--- src/rtl/slide_text_scroller_if.sv ---
// Bundled control, write-port and display signals for slide_text_scroller.
// The master side drives the requests and text writes; the slave side is the scroller.
interface slide_text_scroller_if #(
    parameter int MSG_LEN = 16,
    parameter int DIGITS  = 4,
    parameter int CHAR_W  = 8
);
    localparam int AW = $clog2(MSG_LEN);
    localparam int LW = AW + 1;

    logic                     i_tick_slide;
    logic                     i_start;
    logic                     i_stop;
    logic                     i_dir;
    logic [LW-1:0]            i_len_cfg;
    logic                     i_wr_en;
    logic [AW-1:0]            i_wr_addr;
    logic [CHAR_W-1:0]        i_wr_data;
    logic [DIGITS*CHAR_W-1:0] o_window;
    logic [AW-1:0]            o_offset;
    logic                     o_busy;
    logic                     o_wrap_pulse;

    modport master (
        output i_tick_slide, i_start, i_stop, i_dir, i_len_cfg,
        output i_wr_en, i_wr_addr, i_wr_data,
        input  o_window, o_offset, o_busy, o_wrap_pulse
    );

    modport slave (
        input  i_tick_slide, i_start, i_stop, i_dir, i_len_cfg,
        input  i_wr_en, i_wr_addr, i_wr_data,
        output o_window, o_offset, o_busy, o_wrap_pulse
    );
endinterface

--- src/rtl/slide_text_scroller.sv ---
// Circular message buffer scrolled one character per slide tick, with a registered DIGITS-wide window.
// Define SLIDE_BOUNCE_EN for ping-pong scrolling instead of circular wrap.
module slide_text_scroller #(
    parameter int                MSG_LEN = 16,
    parameter int                DIGITS  = 4,
    parameter int                CHAR_W  = 8,
    parameter logic [CHAR_W-1:0] BLANK   = 8'h20
) (
    input  logic                 clk,
    input  logic                 rst_n,
    slide_text_scroller_if.slave bus
);
    localparam int AW = $clog2(MSG_LEN);
    localparam int LW = AW + 1;
    localparam logic [LW-1:0] LEN_MAX = LW'(MSG_LEN);

    typedef enum logic [0:0] {
        ST_IDLE = 1'b0,
        ST_RUN  = 1'b1
    } state_t;

    state_t                   r_state;
    state_t                   w_state_nxt;
    logic [LW-1:0]            r_len;
    logic [LW-1:0]            w_len_nxt;
    logic [LW-1:0]            w_len_clamp;
    logic [AW-1:0]            r_offset;
    logic [AW-1:0]            w_offset_nxt;
    logic                     r_wrap;
    logic                     w_wrap_nxt;
    logic [CHAR_W-1:0]        r_buf [MSG_LEN];
    logic [DIGITS*CHAR_W-1:0] r_window;
    logic [DIGITS*CHAR_W-1:0] w_window;
    logic [LW-1:0]            w_idx;
`ifdef SLIDE_BOUNCE_EN
    localparam logic [LW-1:0] DIG_L = LW'(DIGITS);
    logic                     r_dir;
    logic                     w_dir_nxt;
    logic [LW-1:0]            w_span;
    assign w_span = r_len - DIG_L;
`else
    logic [LW-1:0]            w_len_m1;
    assign w_len_m1 = r_len - {{(LW-1){1'b0}}, 1'b1};
`endif

    assign w_len_clamp = ((bus.i_len_cfg == {LW{1'b0}}) || (bus.i_len_cfg > LEN_MAX))
                         ? LEN_MAX : bus.i_len_cfg;

    // State register
    always_ff @(posedge clk or negedge rst_n) begin
        if (!rst_n) begin
            r_state <= ST_IDLE;
        end else begin
            r_state <= w_state_nxt;
        end
    end

    // Next-state logic: stop outranks start
    always_comb begin
        w_state_nxt = r_state;
        case (r_state)
            ST_IDLE: begin
                if (!bus.i_stop && bus.i_start) w_state_nxt = ST_RUN;
                else                            w_state_nxt = ST_IDLE;
            end
            ST_RUN: begin
                if (bus.i_stop) w_state_nxt = ST_IDLE;
                else            w_state_nxt = ST_RUN;
            end
            default: w_state_nxt = ST_IDLE;
        endcase
    end

    // Output/datapath next values: length capture on start, offset stepping on tick
    always_comb begin
        w_len_nxt    = r_len;
        w_offset_nxt = r_offset;
        w_wrap_nxt   = 1'b0;
`ifdef SLIDE_BOUNCE_EN
        w_dir_nxt    = r_dir;
`endif
        case (r_state)
            ST_IDLE: begin
                if (!bus.i_stop && bus.i_start) begin
                    w_len_nxt = w_len_clamp;
`ifdef SLIDE_BOUNCE_EN
                    w_dir_nxt = bus.i_dir;
                    if ((w_len_clamp <= DIG_L) || ({1'b0, r_offset} > (w_len_clamp - DIG_L)))
                        w_offset_nxt = {AW{1'b0}};
                    else
                        w_offset_nxt = r_offset;
`else
                    if ({1'b0, r_offset} >= w_len_clamp) w_offset_nxt = {AW{1'b0}};
                    else                                 w_offset_nxt = r_offset;
`endif
                end else begin
                    w_len_nxt = r_len;
                end
            end
            ST_RUN: begin
                if (!bus.i_stop && bus.i_tick_slide) begin
`ifdef SLIDE_BOUNCE_EN
                    // A reversal steps one position back toward the interior
                    if (r_len <= DIG_L) begin
                        w_offset_nxt = {AW{1'b0}};
                    end else if (!r_dir) begin
                        if ({1'b0, r_offset} >= w_span) begin
                            w_offset_nxt = r_offset - {{(AW-1){1'b0}}, 1'b1};
                            w_dir_nxt    = 1'b1;
                            w_wrap_nxt   = 1'b1;
                        end else begin
                            w_offset_nxt = r_offset + {{(AW-1){1'b0}}, 1'b1};
                        end
                    end else begin
                        if (r_offset == {AW{1'b0}}) begin
                            w_offset_nxt = r_offset + {{(AW-1){1'b0}}, 1'b1};
                            w_dir_nxt    = 1'b0;
                            w_wrap_nxt   = 1'b1;
                        end else begin
                            w_offset_nxt = r_offset - {{(AW-1){1'b0}}, 1'b1};
                        end
                    end
`else
                    if (!bus.i_dir) begin
                        if ({1'b0, r_offset} == w_len_m1) begin
                            w_offset_nxt = {AW{1'b0}};
                            w_wrap_nxt   = 1'b1;
                        end else begin
                            w_offset_nxt = r_offset + {{(AW-1){1'b0}}, 1'b1};
                        end
                    end else begin
                        if (r_offset == {AW{1'b0}}) begin
                            w_offset_nxt = w_len_m1[AW-1:0];
                            w_wrap_nxt   = 1'b1;
                        end else begin
                            w_offset_nxt = r_offset - {{(AW-1){1'b0}}, 1'b1};
                        end
                    end
`endif
                end else begin
                    w_offset_nxt = r_offset;
                end
            end
            default: begin
                w_offset_nxt = {AW{1'b0}};
            end
        endcase
    end

    // Control/datapath registers
    always_ff @(posedge clk or negedge rst_n) begin
        if (!rst_n) begin
            r_len    <= LEN_MAX;
            r_offset <= {AW{1'b0}};
            r_wrap   <= 1'b0;
`ifdef SLIDE_BOUNCE_EN
            r_dir    <= 1'b0;
`endif
        end else begin
            r_len    <= w_len_nxt;
            r_offset <= w_offset_nxt;
            r_wrap   <= w_wrap_nxt;
`ifdef SLIDE_BOUNCE_EN
            r_dir    <= w_dir_nxt;
`endif
        end
    end

    // Window gather: walk indices from offset, folding back to 0 at len (tiles when len < DIGITS)
    always_comb begin
        w_window = {(DIGITS*CHAR_W){1'b0}};
        w_idx    = {1'b0, r_offset};
        for (int k = 0; k < DIGITS; k++) begin
            w_window[(DIGITS-1-k)*CHAR_W +: CHAR_W] = r_buf[w_idx[AW-1:0]];
            if ((w_idx + {{(LW-1){1'b0}}, 1'b1}) >= r_len) w_idx = {LW{1'b0}};
            else                                          w_idx = w_idx + {{(LW-1){1'b0}}, 1'b1};
        end
    end

    // Message buffer write port and registered window
    always_ff @(posedge clk or negedge rst_n) begin
        if (!rst_n) begin
            for (int i = 0; i < MSG_LEN; i++) r_buf[i] <= BLANK;
            r_window <= {DIGITS{BLANK}};
        end else begin
            if (bus.i_wr_en && ({1'b0, bus.i_wr_addr} < LEN_MAX)) begin
                r_buf[bus.i_wr_addr] <= bus.i_wr_data;
            end
            r_window <= w_window;
        end
    end

    assign bus.o_window     = r_window;
    assign bus.o_offset     = r_offset;
    assign bus.o_busy       = (r_state == ST_RUN);
    assign bus.o_wrap_pulse = r_wrap;
endmodule

--- src/flat_wrapper.sv ---
// flat-port wrapper written by rule: the top's interface ports become plain ports
module slide_text_scroller_flat 
#(
    parameter int                MSG_LEN = 16,
    parameter int                DIGITS  = 4,
    parameter int                CHAR_W  = 8,
    parameter logic [CHAR_W-1:0] BLANK   = 8'h20
)
  (clk, rst_n, bus_i_tick_slide, bus_i_start, bus_i_stop, bus_i_dir, bus_i_len_cfg, bus_i_wr_en, bus_i_wr_addr, bus_i_wr_data, bus_o_window, bus_o_offset, bus_o_busy, bus_o_wrap_pulse);
  slide_text_scroller_if #(.MSG_LEN(MSG_LEN), .DIGITS(DIGITS), .CHAR_W(CHAR_W)) bus_i ();
  input  logic clk;
  input  logic rst_n;
  input wire logic [$bits(bus_i.i_tick_slide)-1:0] bus_i_tick_slide;
  input wire logic [$bits(bus_i.i_start)-1:0] bus_i_start;
  input wire logic [$bits(bus_i.i_stop)-1:0] bus_i_stop;
  input wire logic [$bits(bus_i.i_dir)-1:0] bus_i_dir;
  input wire logic [$bits(bus_i.i_len_cfg)-1:0] bus_i_len_cfg;
  input wire logic [$bits(bus_i.i_wr_en)-1:0] bus_i_wr_en;
  input wire logic [$bits(bus_i.i_wr_addr)-1:0] bus_i_wr_addr;
  input wire logic [$bits(bus_i.i_wr_data)-1:0] bus_i_wr_data;
  output wire logic [$bits(bus_i.o_window)-1:0] bus_o_window;
  output wire logic [$bits(bus_i.o_offset)-1:0] bus_o_offset;
  output wire logic [$bits(bus_i.o_busy)-1:0] bus_o_busy;
  output wire logic [$bits(bus_i.o_wrap_pulse)-1:0] bus_o_wrap_pulse;
  assign bus_i.i_tick_slide = bus_i_tick_slide;
  assign bus_i.i_start = bus_i_start;
  assign bus_i.i_stop = bus_i_stop;
  assign bus_i.i_dir = bus_i_dir;
  assign bus_i.i_len_cfg = bus_i_len_cfg;
  assign bus_i.i_wr_en = bus_i_wr_en;
  assign bus_i.i_wr_addr = bus_i_wr_addr;
  assign bus_i.i_wr_data = bus_i_wr_data;
  assign bus_o_window = bus_i.o_window;
  assign bus_o_offset = bus_i.o_offset;
  assign bus_o_busy = bus_i.o_busy;
  assign bus_o_wrap_pulse = bus_i.o_wrap_pulse;
  slide_text_scroller #(.MSG_LEN(MSG_LEN), .DIGITS(DIGITS), .CHAR_W(CHAR_W), .BLANK(BLANK)) u_core (.clk(clk), .rst_n(rst_n), .bus(bus_i));
endmodule
--- config.mk ---
export PLATFORM = ihp-sg13g2
export DESIGN_NAME = slide_text_scroller_flat
export DESIGN_NICKNAME = d
export VERILOG_FILES = /design/src/rtl/slide_text_scroller_if.sv /design/src/rtl/slide_text_scroller.sv /design/src/flat_wrapper.sv
export SDC_FILE = /design/constraint.sdc
export NUM_CORES = 1
export LEC_CHECK = 0
export BUFFER_PORTS_ARGS = -buffer_cell sg13g2_buf_2
export CORE_MARGIN = 18
export CORE_UTILIZATION = 25
export CTS_BUF_LIST = sg13g2_buf_4
export DETAILED_ROUTE_END_ITERATION = 8
export PLACE_DENSITY = 0.48
export SYNTH_ARGS = -nofsm -noshare
export SYNTH_HDL_FRONTEND = slang
export SYNTH_SLANG_ARGS = --single-unit
--- constraint.sdc ---
create_clock -name clk -period 3.32 [get_ports clk]
set_input_delay 0.664 -clock clk [delete_from_list [all_inputs] [get_ports clk]]
set_output_delay 0.664 -clock clk [all_outputs]
set_load 0.05 [all_outputs]
==> impl_results.md <==
- Status: finished, violations left
- Failing checks: fanout limit
- CTS root buffer: buf_4
- Max-fanout violation count: 1
- Hold Path Sink: u_core.bus.o_busy$_DFF_PN0_
- Slew @ Worst Pin: 0.670 ns
- Setup_tns: 0 ns
- Worst reg2reg setup slack: 0.38 ns
- Routed Wire Length: 61300 um
- Netlist cell types: 37
- Path depth of the worst reg2reg path: 13
- Sequential power share: 0.380
- Mapped Nets: 1213
- Post CTS Setup Buffer Count: 0
- CTS resizes: 0
- Largest net degree at the start of global routing: 17
- Final nets: 1368
- Register area share after synthesis: 0.400
- Avg Synthesized Cell Area: 17.6 um^2
- YS warnings: 1
- Leak: 3880 nW
- Initial DRC count: 718
- Clock tree sinks: 171
- Die ar.: 106000 um^2
- Global Route Usage Sum: 0.0748
- Mapped Cells: 1189
- Vias in the first global route: 10500
- Final period utilization: 0.884
- Via count: 10400
- Design Area, Final: 22300 um^2
- First-pass GRT wire length: 88200 um
- Most used DFF post-synth: dfrbpq_1
- Commonest cells after routing, fill and taps aside: mux2_1, dfrbpq_1, buf_1
- Commonest non-fill, non-tap cell in the layout: mux2_1
- Clock Path Buffers: 3
- Gpl congestion: 0.536
- Final Skew: 0.0245 ns
- Startpoint types: flip-flop
- Max transition margin: 0.733
- Antenna Nets Post-Route: 0
- RR Startpoint: u_core.bus.o_offset[1]$_DFFE_PN0P_
- Number of tapcells: 0
- Reg2reg end: u_core.bus.o_window[1]$_DFF_PN0_
- # diodes: 0
- VDD IR max: 6600 uV
- Psw: 4.22 mW
- Crit-path max FO: 8
- Clk pin slew, worst setup/hold paths: 0.05 ns
- CTS Buf Count: 49
- Layout cell share with drive strength beyond 1: 0.0946
- Die span in x: 326 um
- H-tree lvl count: 5
- Fin. max-slew vios: 0
- Hold Crit Start: u_core.bus.o_busy$_DFF_PN0_
- Synthesis-stage register bit count: 171
- Sw Share: 0.394
- Tot Pwr: 10.7 mW
- Setup Slack @ Placement: 0.435 ns
- RSZ-0062 raised after global routing: false
- Pint: 6.49 mW
- Worst hold path class: flip-flop to flip-flop
- Detailed-router iteration count before antenna repair: 5
- Worst setup path class: flip-flop to flip-flop
- Logic pwr share: 0.515
- Clk network pwr share: 0.105
- # IOs: 62
- Area Growth Syn to Fin: 6.56%
- Worst skew pair latency: 0.44 ns
- Final Hold Viols: 0
- PD cells: 480 nW/um^2
- Crit. End Element: flip-flop
- Vias per cell: 7.67
- Setup WS post-layout: 0.384 ns
- Fin crit period: 2.94 ns
- Synthesized area: 21000 um^2
- Starting Density: 0.252
- Row Count: 76
- Max-Cap Viols: 0
- Inst Count DP: 1293
- Post-CTS Hold Buffers: 0
- Final non-filler cell total: 1353
- Initial antenna violation count: 0
- WL/cell: 45.3 um
- Min Hold Slack: 0.334 ns
- CTS tree: built
- Hpwl dp: 47900 um
- Grt ovf: 0
- Die height: 326 um
- Port buffer count: 61
- Setup Viol. Count Final: 0
- Worst EP arrival: 3.22 ns
- Required @ worst endpoint: 3.61 ns
- Worst hold stages: 2
- Fin util: 0.269
- DRC Markers: 0
- Area of placed instances: 21600 um^2
- Highest clock rate: 341 MHz
- Core area: 83000 um^2
[flip-flops by register name, indices dropped and copies added, names as in the netlist]
name,cells
u_core.bus.o_window,32
u_core.r_len,5
u_core.bus.o_busy,1
u_core.bus.o_offset,4
u_core.bus.o_wrap_pulse,1
u_core.r_buf,128
[synth_stat cells, types with 31 or more instances]
| cell type | number | area [um^2] |
|---|---|---|
| mux2_1 | 173 | 3140 |
| dfrbpq_1 | 171 | 8380 |
| nand2_1 | 93 | 675 |
| a21oi_1 | 88 | 798 |
| buf_1 | 87 | 631 |
| o21ai_1 | 84 | 762 |
| a221oi_1 | 81 | 1180 |
| nor2_1 | 71 | 515 |
| mux4_1 | 49 | 1870 |
| nand2b_1 | 35 | 318 |
| nand3_1 | 33 | 299 |
| inv_1 | 31 | 169 |
[worst max path at each step]
stage | from | endpoint | slack, ns | cells past startpoint
detailed placement | u_core.bus.o_offset[1]$_DFFE_PN0P_ | u_core.bus.o_window[1]$_DFF_PN0_ | 0.44 | 13
global placement | u_core.bus.o_offset[1]$_DFFE_PN0P_ | u_core.bus.o_window[1]$_DFF_PN0_ | 0.48 | 13
CTS | u_core.bus.o_offset[1]$_DFFE_PN0P_ | u_core.bus.o_window[1]$_DFF_PN0_ | 0.41 | 13
floorplan | u_core.bus.o_offset[1]$_DFFE_PN0P_ | u_core.bus.o_window[2]$_DFF_PN0_ | 0.96 | 16
finish | u_core.bus.o_offset[1]$_DFFE_PN0P_ | u_core.bus.o_window[1]$_DFF_PN0_ | 0.38 | 13
global route | u_core.bus.o_offset[1]$_DFFE_PN0P_ | u_core.bus.o_window[1]$_DFF_PN0_ | 0.13 | 13
[layout make-up]
cell class	count	area (um^2)
flip-flops and latches	171	8380
fillers	5658	60700
clock buffers	49	711
clock inverters	11	59.9
multi-input cells	856	11200
repair buffers	233	1830
inverters	33	183
[logic make-up after synthesis]
family | count (synthesis) | synth area share
compound gates | 298 | 0.156
mux | 222 | 0.239
flops | 171 | 0.400
simple gates | 329 | 0.133
xor+xnor | 7 | 0.00485
buf+inv | 162 | 0.0671
[routing by layer]
layer,global-route usage,vias to the layer above,wire [um],share of wire
Metal2,0.169,5093,28000,0.46
Metal3,0.131,389,30100,0.49
Metal5,0,-,123,0.0020
Metal1,-,4875,-,-
Metal4,0.00372,16,3060,0.050
[power groups by stage]
stage	clock (mW)	sequential [mW]	combinational, mW
4_1_cts	1.14	4.06	5.46
3_5_place_dp	0	4.09	5.44
6_report	1.13	4.07	5.52
5_1_grt	1.23	4.12	5.94
3_3_place_gp	0	4.10	5.46
2_1_floorplan	0	4.14	3.85
[worst max-delay path, cell delays in order, from the launching register on]
cell and delay (ns):
dfrbpq_1 0.26, buf_2 0.15, nand3_1 0.17, mux2_1 0.24
a21oi_2 0.10, nor3_1 0.31, buf_1 0.23, nor2b_1 0.38
buf_1 0.25, mux2_1 0.20, o21ai_1 0.12, a21o_1 0.14
a22oi_1 0.07, mux2_1 0.17
(Power assumes the default switching activity.)
